==> config.mk <==
export PLATFORM = ihp-sg13g2
export DESIGN_NAME = neuron_accumulator
export DESIGN_NICKNAME = d
export VERILOG_FILES = /design/src/rtl/neuron_accumulator.sv
export SDC_FILE = /design/constraint.sdc
export NUM_CORES = 1
export LEC_CHECK = 0
export ABC_AREA = 1
export ABC_CLOCK_PERIOD_IN_PS = 4400
export BUFFER_PORTS_ARGS = -buffer_cell sg13g2_buf_2
export CAP_MARGIN = 20
export CORE_UTILIZATION = 58
export DETAILED_ROUTE_END_ITERATION = 10
export PLACE_DENSITY = 0.87
export SKIP_LAST_GASP = 1
export SYNTH_ARGS = -nofsm -noshare
export SYNTH_HDL_FRONTEND = slang
export SYNTH_SLANG_ARGS = --single-unit
==> constraint.sdc <==
create_clock -name iCLK -period 4.4 [get_ports iCLK]
set_clock_uncertainty 0.2 [all_clocks]
set_input_delay 0.22 -clock iCLK [delete_from_list [all_inputs] [get_ports iCLK]]
set_output_delay 0.22 -clock iCLK [all_outputs]
set_load 0.01 [all_outputs]
==> src/rtl/neuron_accumulator.sv <==
// Sums NP beats of NC signed products per sample (plus optional per-lane bias) and
// hands the finished vector downstream on valid/ready. Optional bias: ACCUM_BIAS_EN.
module neuron_accumulator #(
    parameter int NP = 4,
    parameter int NC = 4,
    parameter int WF = 4,
    localparam int WA = $clog2(NP) + 1 + WF
) (
    input  logic             iCLK,
    input  logic             iRST,
    input  logic             iValid_AM_Prod0,
    output logic             oReady_AM_Prod0,
    input  logic [NC*WF-1:0] iData_AM_Prod0,
`ifdef ACCUM_BIAS_EN
    input  logic [NC*WF-1:0] iData_AM_Bias0,
`endif
    output logic             oValid_BM_Accum0,
    input  logic             iReady_BM_Accum0,
    output logic [NC*WA-1:0] oData_BM_Accum0
);

    localparam int CW = $clog2(NP);

    typedef enum logic {ACCUM, HOLD} state_t;

    state_t           state;
    logic [CW-1:0]    cnt;
    logic [NC*WA-1:0] sum;
    logic [NC*WA-1:0] next_sum;
    logic [NC*WF-1:0] bias;
    logic             last_beat;
    logic             beat;
    logic             drain;

`ifdef ACCUM_BIAS_EN
    assign bias = iData_AM_Bias0;
`else
    assign bias = '0;
`endif

    function automatic logic [WA-1:0] sext(input logic [WF-1:0] v);
        return {{(WA-WF){v[WF-1]}}, v};
    endfunction

    // Only the final beat can stall: it needs the output register to be free or draining.
    assign last_beat       = (cnt == CW'(NP-1));
    assign oReady_AM_Prod0 = !(last_beat && oValid_BM_Accum0 && !iReady_BM_Accum0);
    assign beat            = iValid_AM_Prod0 && oReady_AM_Prod0;
    assign drain           = oValid_BM_Accum0 && iReady_BM_Accum0;

    // Beat 0 restarts from the bias instead of the stale sum.
    always_comb begin
        next_sum = '0;
        for (int i = 0; i < NC; i++) begin
            next_sum[i*WA +: WA] = ((cnt == '0) ? sext(bias[i*WF +: WF]) : sum[i*WA +: WA])
                                   + sext(iData_AM_Prod0[i*WF +: WF]);
        end
    end

    always_ff @(posedge iCLK or posedge iRST) begin
        if (iRST) begin
            cnt              <= '0;
            sum              <= '0;
            state            <= ACCUM;
            oValid_BM_Accum0 <= 1'b0;
            oData_BM_Accum0  <= '0;
        end else begin
            if (beat) begin
                sum <= next_sum;
                cnt <= last_beat ? '0 : cnt + CW'(1);
            end
            case (state)
                ACCUM: begin
                    if (beat && last_beat) begin
                        state            <= HOLD;
                        oValid_BM_Accum0 <= 1'b1;
                        oData_BM_Accum0  <= next_sum;
                    end
                end
                HOLD: begin
                    // An accepted final beat here implies the old result is draining this cycle.
                    if (beat && last_beat) begin
                        oData_BM_Accum0 <= next_sum;
                    end else if (drain) begin
                        state            <= ACCUM;
                        oValid_BM_Accum0 <= 1'b0;
                    end
                end
                default: begin
                    state            <= ACCUM;
                    oValid_BM_Accum0 <= 1'b0;
                end
            endcase
        end
    end

endmodule
# Word level (Yosys, flattened, before mapping)
# Cells that the tools add are included.
# W data, S select, Z words.
[op_classes]
eq_ne = 4
mux = 14
bitwise_logic = 1
reduce_logical = 9
addsub = 5
[ops]
columns = ["cell", "n"]
rows = [
  ["$add A7 B7 Y7", 4],
  ["$mux W28", 1],
  ["$mux W7", 4],
  ["$mux W1", 6],
  ["$logic_and A1 B1 Y1", 5],
  ["$ne A2 B2 Y1 const B", 2],
  ["$pmux W1 S2", 2],
  ["$reduce_and A3 Y1", 1],
  ["$add A2 B1 Y2 const B", 1],
  ["$eq A2 B2 Y1 const B", 1],
  ["$logic_not A1 Y1", 2],
  ["$logic_not A2 Y1", 1],
  ["$mux W2", 1],
  ["$ne A2 B1 Y1 const B", 1],
  ["$not A1 Y1", 1],
]
[word_totals]
ff_bits = 60
in_bits = 20
output_inout_bits = 30

# Logic depth before layout (Yosys ltp)
# Gate-level depths: netlist of the first run.
[logic_depth]
depth_word = 8
ltp_mapped = 14
ltp_nobuf = 13

# Worst setup path before layout of the first run
# OpenSTA, ideal clock, no wires.
[synth_path]
path_type = "register -> register"
startpoint = "register cnt[0]"
endpoint = "register sum[19]"
arrival_ns = 1.073
stages_incl_launch_ff = 14
required_time_ns = 4.082
setup_time_ns = 0.118
slack_ns = 3.010
period_less_slack_ns = 1.390
path_cell_list = "dfrbpq_1 -> nor2_2 -> buf_8 -> nor2b_2 -> nor2_2 -> o21ai_1 -> nand2_1 -> nand2_2 -> nand2_2 -> nand2_2 -> o21ai_1 -> xnor2_1 -> nand2_1 -> nand2_1"
[synth_between]
elab_chain_len = 5
[synth_rtl]
columns = ["item", "line", "source"]
rows = [
  ["start: declaration", "27", "logic [CW-1:0] cnt;"],
  ["start signal: assignment", "70", "cnt <= last_beat ? '0 : cnt + CW'(1);"],
  ["branches (longest 5 deep; another with $add A7 B7 Y7)", "-", ""],
  ["end signal: assignment", "69", "sum <= next_sum;"],
  ["end: declaration", "28", "logic [NC*WA-1:0] sum;"],
]
# Several ways; the timed one is not identified.
# A chain may end at the register's enable or synchronous reset.

# Final worst setup path of the first run
[layout_path]
startpoint = "register cnt[0]"
endpoint = "register oData_BM_Accum0[12]"
[layout_between]
elab_chain_len = 6
[layout_rtl]
columns = ["item", "line", "source"]
rows = [
  ["branches (longest 6 deep; another with $add A7 B7 Y7)", "-", ""],
  ["end signal: assignment", "77", "oData_BM_Accum0 <= next_sum;"],
  ["end signal: assignment", "83", "oData_BM_Accum0 <= next_sum;"],
  ["end: declaration", "19", "output logic [NC*WA-1:0] oData_BM_Accum0"],
]
# Several ways; the timed one is not identified. The select of a mux whose other input is x is not followed.

==> impl_summary.md, run 1 <==
Synthesis
The synthesized netlist net count is around 400. For this run, the number of Yosys warnings is 1. The mean area per synthesized cell is 15.7 µm². In the synthesized netlist the dominant register cell turns out to be sg13g2_dfrbpq_1. The count of mapped cells out of synthesis is 375. The number of storage elements in the synthesis netlist is 60.

Of the synthesized area, sequential elements account for between 40% and 50%. Synthesis instantiated 23 different standard cells from the library. The post-synth design cell area is 5880 µm².

Layout
For this run, the post-layout net count is 485. 0 antenna diodes ended up in the layout. Cells with a size suffix above 1 make up 18.8% of the layout. The area of the multi-input gates is roughly 2700 µm².

Fill cells in the final layout number 487. In the final layout, flip-flops and latches occupy 2940 µm². The area added between synthesis and finish is 17.4%. The final design utilization is 70.0%.

Floorplan
The height of the die is 136 µm. The cell row count is 26. 50 I/O pins were placed. The floorplan step set the die width to 136 µm. After floorplanning, the core was sized to cover 9860 µm². The die covers 18400 µm². The inserted tap cell count is 0. The initial standard-cell utilization of the core is 59.6%.

Global routing
For this run, the total global-route usage over all layers was measured as 8.24%. The initial antenna violation count is 0. For this run, global-route usage on Metal3 was measured as 12.4%. The first global-routing pass estimated 16800 µm of wire. The Metal2 usage in global routing is 21.3%. After global routing the overflow that remains totals 0.

In the global route stage, Metal4 resource usage came out at 0.307%. Entering global routing, the biggest net connects 17 pins. After global routing, the most crowded layer is Metal2. The via count of the first global-routing pass is 2742.

Clocking
The later pin in the worst-skew pair is clocked with a latency of roughly 0.33 ns. TritonCTS built the clock tree. The total of hold buffers inserted after clock tree synthesis is 5. The number of buffers created by CTS is 17. The maximum level of the CTS H-tree is 4.

The number of gates resized after CTS was 0. The count of buffers added by post-CTS timing repair for setup is 0. Clock tree synthesis found a total of 60 sinks.

The cell sitting at the root of the clock tree is a sg13g2_buf_4. The maximum buffer depth of the clock tree is 2. The clock-pin slew on the worst setup and hold paths is ~0.03 ns.

Drt
The number of antenna-violating nets in the routed design is 0. The detailed router finished its first iteration with around 140 violations. The detailed router placed between 2000 and 3000 vias in this run. The per-cell routed wire length is 22.2 µm. For this run, the detailed router's first-pass iteration total came to 4. After detailed routing, the number of vias per cell comes to between 5 and 6. The routed design has 10400 µm of wire. The DRC violations left is 0.

Hold path
In this run the worst hold path is classified as input pin to register.

Outcome
The checks that failed: max-fanout violations. The run finished, with violations left.

STA
The total count of hold-check failures in the final report is 0. The worst hold-check slack is 0.0281 ns. After layout, the worst path uses 47.6% of the clock period. The total negative setup slack is 0 ns. The max-fanout violation count was 1. The minimum period implied by the final worst setup slack is 2.09 ns. Headroom to the max-slew limit came out at 86.9%. The count of final max-slew check failures is 0. The slew at the pin closest to its max-slew limit is 0.329 ns. The count of endpoints failing setup in the final report is 0. The peak clock frequency supported by timing is around 0.48 GHz. Setup repair after global routing left no endpoint under its margin.

Worst setup path
For the worst setup path, the data required time is 4.42 ns. Of all nets on the critical path, the largest fanout is 8. The worst setup path is captured at a register. The data arrival time at the worst-slack endpoint is between 2 and 2.5 ns. The critical setup path kind is register to register. The startpoint type of the worst setup path is a register.

Power
The static leakage is approximately 230 nW. The peak supply drop is 0.00345 V. The power density over cell area is between 300 and 400 nW/µm².

Place
The count of port buffers added during placement is 49. The wire-length estimate of the detail-placed layout is 8000 µm. Routability-driven placement finished with a final weighted congestion of 0.466.

Job
The number of violations of the max-capacitance limit is 0.
## registers in the layout (all words and copies together), names as in the netlist
name              cells
cnt                   2
oData_BM_Accum0      28
oValid_BM_Accum0      1
state                 1
sum                  28
## synthesized netlist by cell type (6+ instances only)
cell type / n / area [µm²]
sg13g2_nand2_1: 71 / 515
sg13g2_dfrbpq_1: 60 / 2940
sg13g2_nand2_2: 12 / 131
sg13g2_mux2_1: 8 / 145
sg13g2_and3_1: 6 / 76.2
sg13g2_nor2_1: 45 / 327
sg13g2_nand3_1: 16 / 145
sg13g2_xor2_1: 13 / 189
sg13g2_nor2b_1: 20 / 181
sg13g2_inv_1: 21 / 114
sg13g2_a21oi_1: 43 / 390
sg13g2_xnor2_1: 24 / 348
sg13g2_o21ai_1: 8 / 72.6
## per-stage QoR
step	instance area (µm²)	power (W)	worst slack, ns	cells
floorplan	5880	0.00185	2.72	375
global placement	6390	0.00206	2.45	440
detailed placement	6390	0.00210	2.32	440
CTS	6890	0.00254	2.30	466
global route	6900	0.00269	2.09	467
finish	6900	0.00253	2.31	467
## worst max-delay path, cell delays in order (launching register included)
cell             delay (ns)
sg13g2_dfrbpq_1        0.20
sg13g2_nor2_2          0.12
sg13g2_buf_1           0.23
sg13g2_buf_1           0.17
sg13g2_buf_1           0.21
sg13g2_nor2b_2         0.07
sg13g2_nor2_2          0.07
sg13g2_o21ai_1         0.10
sg13g2_nand2_1         0.06
sg13g2_nand2_2         0.07
sg13g2_nand2_2         0.04
sg13g2_nand2_2         0.07
sg13g2_o21ai_1         0.11
sg13g2_xnor2_1         0.12
sg13g2_nand2_1         0.07
sg13g2_nand2_1         0.04
## final timing paths
| check | start | end | slack (ns) | cells past startpoint |
|---|---|---|---|---|
| worst max-delay path | cnt[0]$_DFFE_PP0P_ | oData_BM_Accum0[12]$_DFFE_PP0P_ | 2.31 | 15 |
| worst min-delay path | iData_AM_Prod0[2] | sum[2]$_DFFE_PP0P_ | 0.03 | 4 |
| worst max register to register | cnt[0]$_DFFE_PP0P_ | oData_BM_Accum0[12]$_DFFE_PP0P_ | 2.31 | 15 |
| worst min register to register | oData_BM_Accum0[13]$_DFFE_PP0P_ | oData_BM_Accum0[13]$_DFFE_PP0P_ | 0.09 | 2 |
| max in group asynchronous | iRST | sum[19]$_DFFE_PP0P_ | 2.67 | 7 |
| min in group asynchronous | iRST | sum[2]$_DFFE_PP0P_ | 0.39 | 3 |
## placed cells by master (no fill, tap or decap)
cell and instances:
sg13g2_xnor2_1 24, sg13g2_a22oi_1 1, sg13g2_inv_1 25, sg13g2_a21oi_1 43, sg13g2_inv_2 1, sg13g2_buf_4 1
sg13g2_nand2_1 71, sg13g2_mux2_1 8, sg13g2_xor2_1 13, sg13g2_o21ai_1 8, sg13g2_nand2_2 12, sg13g2_nand3_1 16
sg13g2_nor2b_1 20, sg13g2_dlygate4sd3_1 6, sg13g2_dfrbpq_1 60, sg13g2_nor2_1 45, sg13g2_nor2_2 5, sg13g2_nor2b_2 4
sg13g2_nor3_1 3, sg13g2_a21o_1 1, sg13g2_buf_8 16, sg13g2_and3_1 6, sg13g2_buf_2 49, sg13g2_buf_1 29
## power by group
part	switching [W]	internal (W)
registers	0.0000920	0.00110
logic	0.000509	0.000397
clock network	0.000156	0.000276
total	0.000757	0.00177
## cell families (layout without fill, tap and decap cells)
kind of cell    after synthesis  in the layout  synth area share (%)
flops                        60             60                  50.0
simple gates                182            182                  25.6
mux                           8              8                  2.47
xor+xnor                     37             37                  9.13
buf+inv                      35            127                  4.50
compound gates               53             53                  8.27
## final cells by class
| cell class | count | area share, % |
|---|---|---|
| inverter | 22 | 1.76 |
| sequential | 60 | 42.6 |
| clock inverter | 4 | 0.315 |
| multi-input combinational | 280 | 38.8 |
| clock buffer | 17 | 5.68 |
| timing repair buffer | 84 | 10.9 |
## routing by layer
layer   vias to the layer above  wire length [µm]
Metal1                     1431                 -
Metal2                     1192              5720
Metal3                       61              4330
Metal4                        0               338
Metal5                        -                 0
Power figures use the tool's default switching activity.
==> inputs of run 2 (changes only) <==
--- a/config.mk
+++ b/config.mk
@@ -6,12 +6,12 @@
 export NUM_CORES = 1
 export LEC_CHECK = 0
 export ABC_AREA = 1
-export ABC_CLOCK_PERIOD_IN_PS = 4400
+export ABC_CLOCK_PERIOD_IN_PS = 1800
 export BUFFER_PORTS_ARGS = -buffer_cell sg13g2_buf_2
 export CAP_MARGIN = 20
-export CORE_UTILIZATION = 58
+export CORE_UTILIZATION = 52
 export DETAILED_ROUTE_END_ITERATION = 10
-export PLACE_DENSITY = 0.87
+export PLACE_DENSITY = 0.83
 export SKIP_LAST_GASP = 1
 export SYNTH_ARGS = -nofsm -noshare
 export SYNTH_HDL_FRONTEND = slang
==> constraint.sdc (replaced) <==
create_clock -name iCLK -period 1.8 [get_ports iCLK]
set_clock_uncertainty 0.2 [all_clocks]
set_input_delay 0.09 -clock iCLK [delete_from_list [all_inputs] [get_ports iCLK]]
set_output_delay 0.09 -clock iCLK [all_outputs]
set_load 0.01 [all_outputs]
==> impl_summary.md, run 2 (synthesis gave the netlist of run 1 again) <==
Worst setup path
The data arrival time at the worst-slack endpoint is 1.72 ns (-0.39 ns). The maximum cell stage delay along the critical path is 0.20 ns (-0.03 ns). The worst setup path is of the register to register kind.

The worst register-to-register path ends at oData_BM_Accum0[5]$_DFFE_PP0P_. The flop-to-flop setup slack was 0.1 ns (-2.21 ns). The worst register-to-register path begins at cnt[1]$_DFFE_PP0P_. The library cell contributing the largest single delay on the critical path is sg13g2_dfrbpq_1.

The cell depth of the worst flop-to-flop path is 14 (-1). The signal on the critical path passes through nor2_2 -> buf_8 -> buf_4 -> nor2b_2 -> nor2_2 -> o21ai_1 -> nand2_1 -> nand2_2 -> nand2_2 -> nand2_2 -> o21ai_1 -> xnor2_1 -> nand2_1 -> nand2_1. The biggest fanout along the worst timing path is 8 (unchanged). The startpoint type of the worst setup path is a register.

The worst setup path is captured at a register. The data required time of the worst path is 1.82 ns (-2.60 ns).

Layout
The largest registers in the layout are oData_BM_Accum0: 28 flops, sum: 28 flops, cnt: 2 flops. The sequential cell area was 2940 µm² (unchanged). The final non-filler cell total is 498 (+6.6%). The fraction of final layout cells sized beyond drive strength 1 is 20.3% (+1.4 points). In the layout the commonest cells are sg13g2_nand2_1 (68), sg13g2_dfrbpq_1 (60), sg13g2_buf_2 (52).

The layout filler cell count is 503 (+3.3%). Leaving out fill and tap cells, the most frequent cell in the layout is sg13g2_nand2_1. Compared with the post-synthesis result, the final layout area differs by 24.9%. The number of inserted diodes came to 0 (unchanged). The net total in the final layout is 516 (+6.4%). The post-route cell area is 7340 µm² (+6.4%). The area of the multi-input gates is 2690 µm² (+0.68%).

STA
The peak clock frequency supported by timing is 0.587 GHz (+23%). The period utilization was 94.6% (+47 points). Setup repair after global routing could not meet its margin everywhere. The count of endpoints failing setup in the final report is 0 (unchanged). The max-fanout violation count was 1 (unchanged). The normalized max-slew margin was 90.6% (+3.7 points).

The slew at the pin closest to its max-slew limit was 0.236 ns (-0.0935 ns). The minimum period implied by the final worst setup slack is 1.70 ns (-0.391 ns). The total count of hold-check failures in the final report is 0 (unchanged). The count of final max-slew check failures is 0 (unchanged).

Floorplan
The height of the die came to 141 µm (+4.2%). The area of the core is 10800 µm² (+9.8%). The die footprint is 20000 µm² (+8.5%). The chip width is 141 µm (+4.2%). The cell row count came to 27 (+3.8%). The inserted tap cell count is 0 (unchanged).

The total I/O pin count is 50 (unchanged). The initial standard-cell utilization of the core is 54.3% (-5.3 points).

Place
The area of placed instances is 6530 µm² (+2.2%). The cell total after placement is 452 (+2.7%). The count of port buffers added during placement is 49 (unchanged).

The final estimated routing congestion in global placement was 0.473 (+1.4%). The detailed placement HPWL is 8390 µm (+5.0%).

Power
The clock power share is 16.6% (-0.5 points). The power density over cell area is 872 nW/µm² (+140%). The fraction of power spent switching nets is 29.8% (-0.058 points). The peak supply drop is 0.00825 V (+140%). The combinational fraction of design power was 38.0% (+2.2 points). The register share of total power is 45.4% (-1.7 points). The static leakage was 275 nW (+21%). The switching component of the power is 0.00191 W (+150%). The cell internal power dissipation is 0.00449 W (+150%).

Clocking
The clock latency at the later pin of the worst-skew pair is 0.34 ns (about the same). The clock-pin slew on the worst setup and hold paths is 0.03 ns (about the same). TritonCTS built the clock tree. The clock sink count is 60 (unchanged). The cell sitting at the root of the clock tree is a sg13g2_buf_4. The maximum buffer depth of the clock tree is 2 (unchanged). The number of buffers created by CTS was 17 (unchanged). The maximum level of the CTS H-tree is 4 (unchanged).

Drt
The count of vias placed by the detailed router is 2860 (+6.6%). The DRC violations left is 0 (unchanged). The total detailed-routing wirelength is 11200 µm (+7.7%).

The length of routed wiring on Metal2 is 6430 µm (+12%). The starting DRC count in detailed routing is 225 (+63%). The highest metal layer with signal wires is Metal4. The Metal3 wire length is 4500 µm (+3.9%). The per-cell routed wire length is 22.5 µm (+1.0%). The average via count per standard cell is 5.74 (about the same).

The number of antenna-violating nets in the routed design is 0 (unchanged). The Metal4 wire length is 266 µm (-21%). The length of the first detailed-routing pass in iterations was 4 (unchanged).

Global routing
The remaining global-route overflow is 0 (unchanged). The via count of the first global-routing pass is 2945 (+7.4%). The total routing usage reported by global routing is 8.29% (+0.056 points). The initial antenna violation count is 0 (unchanged). The pin count of the biggest net entering global routing is 17 (unchanged). The first-pass GRT wire length came to 18400 µm (+9.1%).

Hold path
The path class of the tightest hold or removal check is register to register. In this run the most critical hold path is launched from oData_BM_Accum0[19]$_DFFE_PP0P_. The number of cells on the worst hold path was 2 (-2).

For hold timing, the worst endpoint is oData_BM_Accum0[19]$_DFFE_PP0P_.

Outcome
The flow ran to the end, but the final reports show violations. The final reports fail on max-fanout violations.

Job
The number of violations of the max-capacitance limit is 0 (unchanged).
-- run 2: metal layers --
| metal | up-vias | track usage [%] |
|---|---|---|
| Metal5 | - | 0 |
| Metal4 | 0 | 0 |
| Metal3 | 56 | 12.2 |
| Metal2 | 1306 | 22.1 |
| Metal1 | 1498 | - |
-- run 2: worst max-delay path by stage --
stage                            start                               to  slack, ns  depth (start not counted)
finish              cnt[1]$_DFFE_PP0P_   oData_BM_Accum0[5]$_DFFE_PP0P_        0.1                         14
global route        cnt[1]$_DFFE_PP0P_  oData_BM_Accum0[26]$_DFFE_PP0P_      -0.02                         13
CTS                 cnt[0]$_DFFE_PP0P_   oData_BM_Accum0[5]$_DFFE_PP0P_       0.09                         14
detailed placement  cnt[0]$_DFFE_PP0P_              sum[27]$_DFFE_PP0P_       0.12                         14
global placement    cnt[0]$_DFFE_PP0P_   oData_BM_Accum0[5]$_DFFE_PP0P_       0.19                         14
floorplan                         iRST               cnt[0]$_DFFE_PP0P_       0.25                          1
-- run 2: area by class of cell --
class | instances | share of cell area [%]
clock buffers | 17 | 5.34
clock inverters | 4 | 0.297
inverters | 22 | 1.66
multi-input cells | 280 | 36.7
flip-flops and latches | 60 | 40.0
repair buffers | 115 | 16.0
-- run 2: critical path, delay by kind of cell, from the launching register on --
family,cells,cell delay (ns)
XOR/XNOR,1,0.12
buffers and inverters,2,0.24
AO/OA/AOI/OAI,2,0.20
AND/OR/NAND/NOR,9,0.62
flip-flops,1,0.20
-- run 2: per-stage QoR --
stage	total power, W	setup TNS [ns]	utilization, %	worst slack [ns]	hold WS, ns
after CTS	0.00638	0	67.3	0.0947	0.0937
after global routing	0.00681	-0.0206	67.8	-0.0169	0.111
after detailed placement	0.00520	0	60.3	0.115	0.0840
after floorplan	0.00452	0	-	0.250	0.0399
after global placement	0.00509	0	60.3	0.190	0.0803
final	0.00641	0	67.8	0.0974	0.0930
-- run 2: timing repair --
action                                  CTS  global route
hold endpoints to repair                 62             0
endpoints found under the setup margin    0            14
resized for setup                         0             6
setup buffers                             0             4
hold buffers                             21             0
-- run 2: power by group through the flow --
stage	Combinational, W	Sequential [W]	Clock [W]
6_report	0.00244	0.00291	0.00106
5_1_grt	0.00271	0.00296	0.00114
4_1_cts	0.00239	0.00291	0.00108
3_5_place_dp	0.00227	0.00293	0
3_3_place_gp	0.00219	0.00290	0
2_1_floorplan	0.00158	0.00293	0
==> inputs of run 3 (changes only) <==
--- a/config.mk
+++ b/config.mk
@@ -5,11 +5,10 @@
 export SDC_FILE = /design/constraint.sdc
 export NUM_CORES = 1
 export LEC_CHECK = 0
-export ABC_AREA = 1
 export ABC_CLOCK_PERIOD_IN_PS = 1800
 export BUFFER_PORTS_ARGS = -buffer_cell sg13g2_buf_2
 export CAP_MARGIN = 20
-export CORE_UTILIZATION = 52
+export CORE_UTILIZATION = 54
 export DETAILED_ROUTE_END_ITERATION = 10
 export PLACE_DENSITY = 0.83
 export SKIP_LAST_GASP = 1
==> impl_summary.md, run 3 <==
Outcome
The flow ran to the end, but the final reports show violations. The checks that failed: max-fanout violations.

Floorplan
The height of the die is 156 µm (+11%). The chip width came to 156 µm (+11%). The inserted tap cell count is 0 (unchanged). The initial standard-cell utilization of the core was 56.1% (+1.8 points). The die footprint was 24500 µm² (+22%).

The cell row count was 31 (+15%). The total I/O pin count is 50 (unchanged). The area of the core is 14200 µm² (+31%).

Power
The fraction of power spent switching nets is 33.3% (+3.4 points). The switching component of the power is 0.00223 W (+17%). The cell internal power dissipation is 0.00448 W (-0.24%). The clock power share is 16.0% (-0.6 points). The static leakage is 377 nW (+37%). The register share of total power is 45.0% (-0.4 points). The peak supply drop came to 0.00817 V (-0.96%). The combinational fraction of design power is 38.9% (+0.9 points). The power density over cell area is 749 nW/µm² (-14%).

Place
The count of port buffers added during placement came to 49 (unchanged). The final estimated routing congestion in global placement came to 0.489 (+3.5%). The detailed placement HPWL came to 11800 µm (+41%).

Layout
In the final layout, the registers with the most flip-flops are oData_BM_Accum0: 28 flops, sum: 28 flops, cnt: 2 flops. The fraction of final layout cells sized beyond drive strength 1 is 12.5% (-7.8 points). In the layout the commonest cells are sg13g2_o21ai_1 (75), sg13g2_nor2_1 (66), sg13g2_buf_2 (61). The net total in the final layout is 681 (+32%). The area growth from synthesis to layout is 12.7%. The most frequent standard cell in the layout excluding fill and tap cells is sg13g2_o21ai_1. The sequential cell area is 2940 µm² (unchanged). The layout filler cell count came to 748 (+49%). The number of inserted diodes is 0 (unchanged). The area of the multi-input gates was 4310 µm² (+60%).

Clocking
TritonCTS built the clock tree. The maximum level of the CTS H-tree is 4 (unchanged). The total of hold buffers inserted after clock tree synthesis is 19 (-9.5%). The clock-pin slew on the worst setup and hold paths is 0.03 ns (about the same). The clock sink count came to 60 (unchanged). The maximum buffer depth of the clock tree was 2 (unchanged).

The number of buffers created by CTS is 17 (unchanged). The post-cts sizing count was 0 (unchanged). The CTS root buffer is sg13g2_buf_4. The count of buffers added by post-CTS timing repair for setup came to 0 (unchanged). The clock latency at the later pin of the worst-skew pair is 0.33 ns (about the same).

Worst setup path
The biggest fanout along the worst timing path is 8 (unchanged). The data arrival time at the worst-slack endpoint came to 1.60 ns (-0.12 ns). The data required time of the worst path is 1.82 ns (about the same). The critical setup path kind is register to register. The worst setup path is launched from a register. The cell depth of the worst flop-to-flop path is 8 (-6). The kind of end point of the critical path is a register.

Drt
The starting DRC count in detailed routing is 405 (+80%). The length of routed wiring on Metal2 is 8520 µm (+33%). The count of vias placed by the detailed router is 4443 (+55%).

The Metal4 wire length is 875 µm (+230%). The average via count per standard cell is 6.70 (+17%). The number of antenna-violating nets in the routed design is 0 (unchanged). The total detailed-routing wirelength was 15800 µm (+42%). The length of the first detailed-routing pass in iterations is 4 (unchanged). The per-cell routed wire length was 23.9 µm (+6.3%). The Metal3 wire length is 6390 µm (+42%). The DRC violations left is 0 (unchanged).

Hold path
The number of cells on the worst hold path is 2 (unchanged). The class of the most critical hold timing path is register to register.

Synthesis
The synthesized netlist net count is 596 (+51%). The mean area per synthesized cell is 13.8 µm² (-12%). The count of synthesis-stage warnings from yosys is 1 (unchanged). For this run, the leading register cell type out of synthesis is sg13g2_dfrbpq_1. The number of storage elements in the synthesis netlist was 60 (unchanged). The most common cell in the synthesized netlist is sg13g2_o21ai_1. The cell taking the most area after synthesis is sg13g2_dfrbpq_1. The count of mapped cells out of synthesis was 576 (+54%). The count of unique library cells instantiated by Yosys is 34 (+48%). The post-synth design cell area was 7950 µm² (+35%).

The sequential-to-total area share from yosys stat is 37.0% (-13 points). The commonest cells after synthesis are sg13g2_o21ai_1 (75), sg13g2_nor2_1 (66), sg13g2_dfrbpq_1 (60), sg13g2_nand2_1 (58), sg13g2_a21oi_1 (39). The fraction of post-synthesis cell area in the top cell type by area was 37.0% (-13 points). Sorting the synthesized cells by area gives the leading types as sg13g2_dfrbpq_1 (37%), sg13g2_o21ai_1 (8.6%), sg13g2_nor2_1 (6.0%).

STA
The total count of hold-check failures in the final report is 0 (unchanged). The count of final max-slew check failures came to 0 (unchanged). The minimum period implied by the final worst setup slack is 1.59 ns (-0.116 ns). The count of endpoints failing setup in the final report is 0 (unchanged). The max-fanout violation count is 1 (unchanged). Setup repair after global routing left no endpoint under its margin. The normalized max-slew margin is 86.0% (-4.6 points).

The slew at the pin closest to its max-slew limit is 0.352 ns (+0.116 ns). The worst hold-check slack is 0.0817 ns (-0.0112 ns). The total negative setup slack is 0 ns (unchanged).

The peak clock frequency supported by timing came to 0.630 GHz (+7.3%). The period utilization is 88.2% (-6.4 points).

Global routing
The via count of the first global-routing pass came to 4263 (+45%). The total routing usage reported by global routing was 8.94% (+0.64 points). The first-pass GRT wire length is 25700 µm (+40%). The initial antenna violation count is 0 (unchanged). The remaining global-route overflow is 0 (unchanged). The pin count of the biggest net entering global routing is 17 (unchanged).

Job
The number of violations of the max-capacitance limit is 0 (unchanged).
==> run 3: cell families after synthesis <==
group | after synthesis | share of synthesized area, %
AOI/OAI and AO/OA | 161 | 20.4
and+or+nand+nor | 233 | 25.0
buffers and inverters | 79 | 8.81
xor gates and xnor gates | 27 | 4.93
muxes | 16 | 3.90
DFF | 60 | 37.0
==> run 3: path summary, 6_finish.rpt <==
kind / startpoint / slack (ns) / endpoint
worst max-delay path: cnt[0]$_DFFE_PP0P_ / 0.21 / sum[1]$_DFFE_PP0P_
worst min-delay path: oData_BM_Accum0[0]$_DFFE_PP0P_ / 0.08 / oData_BM_Accum0[0]$_DFFE_PP0P_
worst max register to register: cnt[0]$_DFFE_PP0P_ / 0.21 / sum[1]$_DFFE_PP0P_
worst min register to register: oData_BM_Accum0[0]$_DFFE_PP0P_ / 0.08 / oData_BM_Accum0[0]$_DFFE_PP0P_
max in group asynchronous: iRST / 0.59 / sum[2]$_DFFE_PP0P_
min in group asynchronous: iRST / 0.30 / sum[18]$_DFFE_PP0P_
==> run 3: cell type report <==
cell class                      instances  share of cell area, %
Timing Repair Buffer                  125                   13.3
Clock inverter                          4                  0.243
Inverter                               20                   1.21
Clock buffer                           17                   4.37
Sequential cell                        60                   32.8
Multi-Input combinational cell        437                   48.1
==> run 3: power groups by stage <==
stage                     Combinational, W  Sequential [W]  Clock, W
final                              0.00262         0.00303   0.00108
after global routing               0.00290         0.00309   0.00116
after CTS                          0.00259         0.00302   0.00110
after detailed placement           0.00254         0.00303         0
after global placement             0.00244         0.00300         0
after floorplan                    0.00202         0.00291         0
==> run 3: metrics by stage <==
| stage | setup WS [ns] | area (µm²) | power, W | std cells | utilization [%] |
|---|---|---|---|---|---|
| global route | 0.0947 | 8970 | 0.00715 | 663 | 63.3 |
| finish | 0.213 | 8970 | 0.00672 | 663 | 63.3 |
| floorplan | 0.250 | 7950 | 0.00494 | 576 | - |
| global placement | 0.328 | 8240 | 0.00545 | 623 | 58.2 |
| detailed placement | 0.252 | 8240 | 0.00558 | 623 | 58.2 |
| CTS | 0.224 | 8970 | 0.00671 | 663 | 63.3 |
==> run 3: worst max-delay path: stages, from the launching register on <==
cell	delay, ns
sg13g2_dfrbpq_1	0.23
sg13g2_nor2_1	0.21
sg13g2_buf_2	0.17
sg13g2_buf_2	0.14
sg13g2_buf_2	0.14
sg13g2_nor3_1	0.06
sg13g2_nor3_1	0.14
sg13g2_nand2b_1	0.13
sg13g2_o21ai_1	0.06
==> run 3: per-layer routing <==
metal	track usage [%]	share of wire [%]	up-vias
Metal4	0.261	5.5	5
Metal5	0	0.39	-
Metal3	13.1	40	182
Metal2	23.6	54	2046
Metal1	-	-	2210
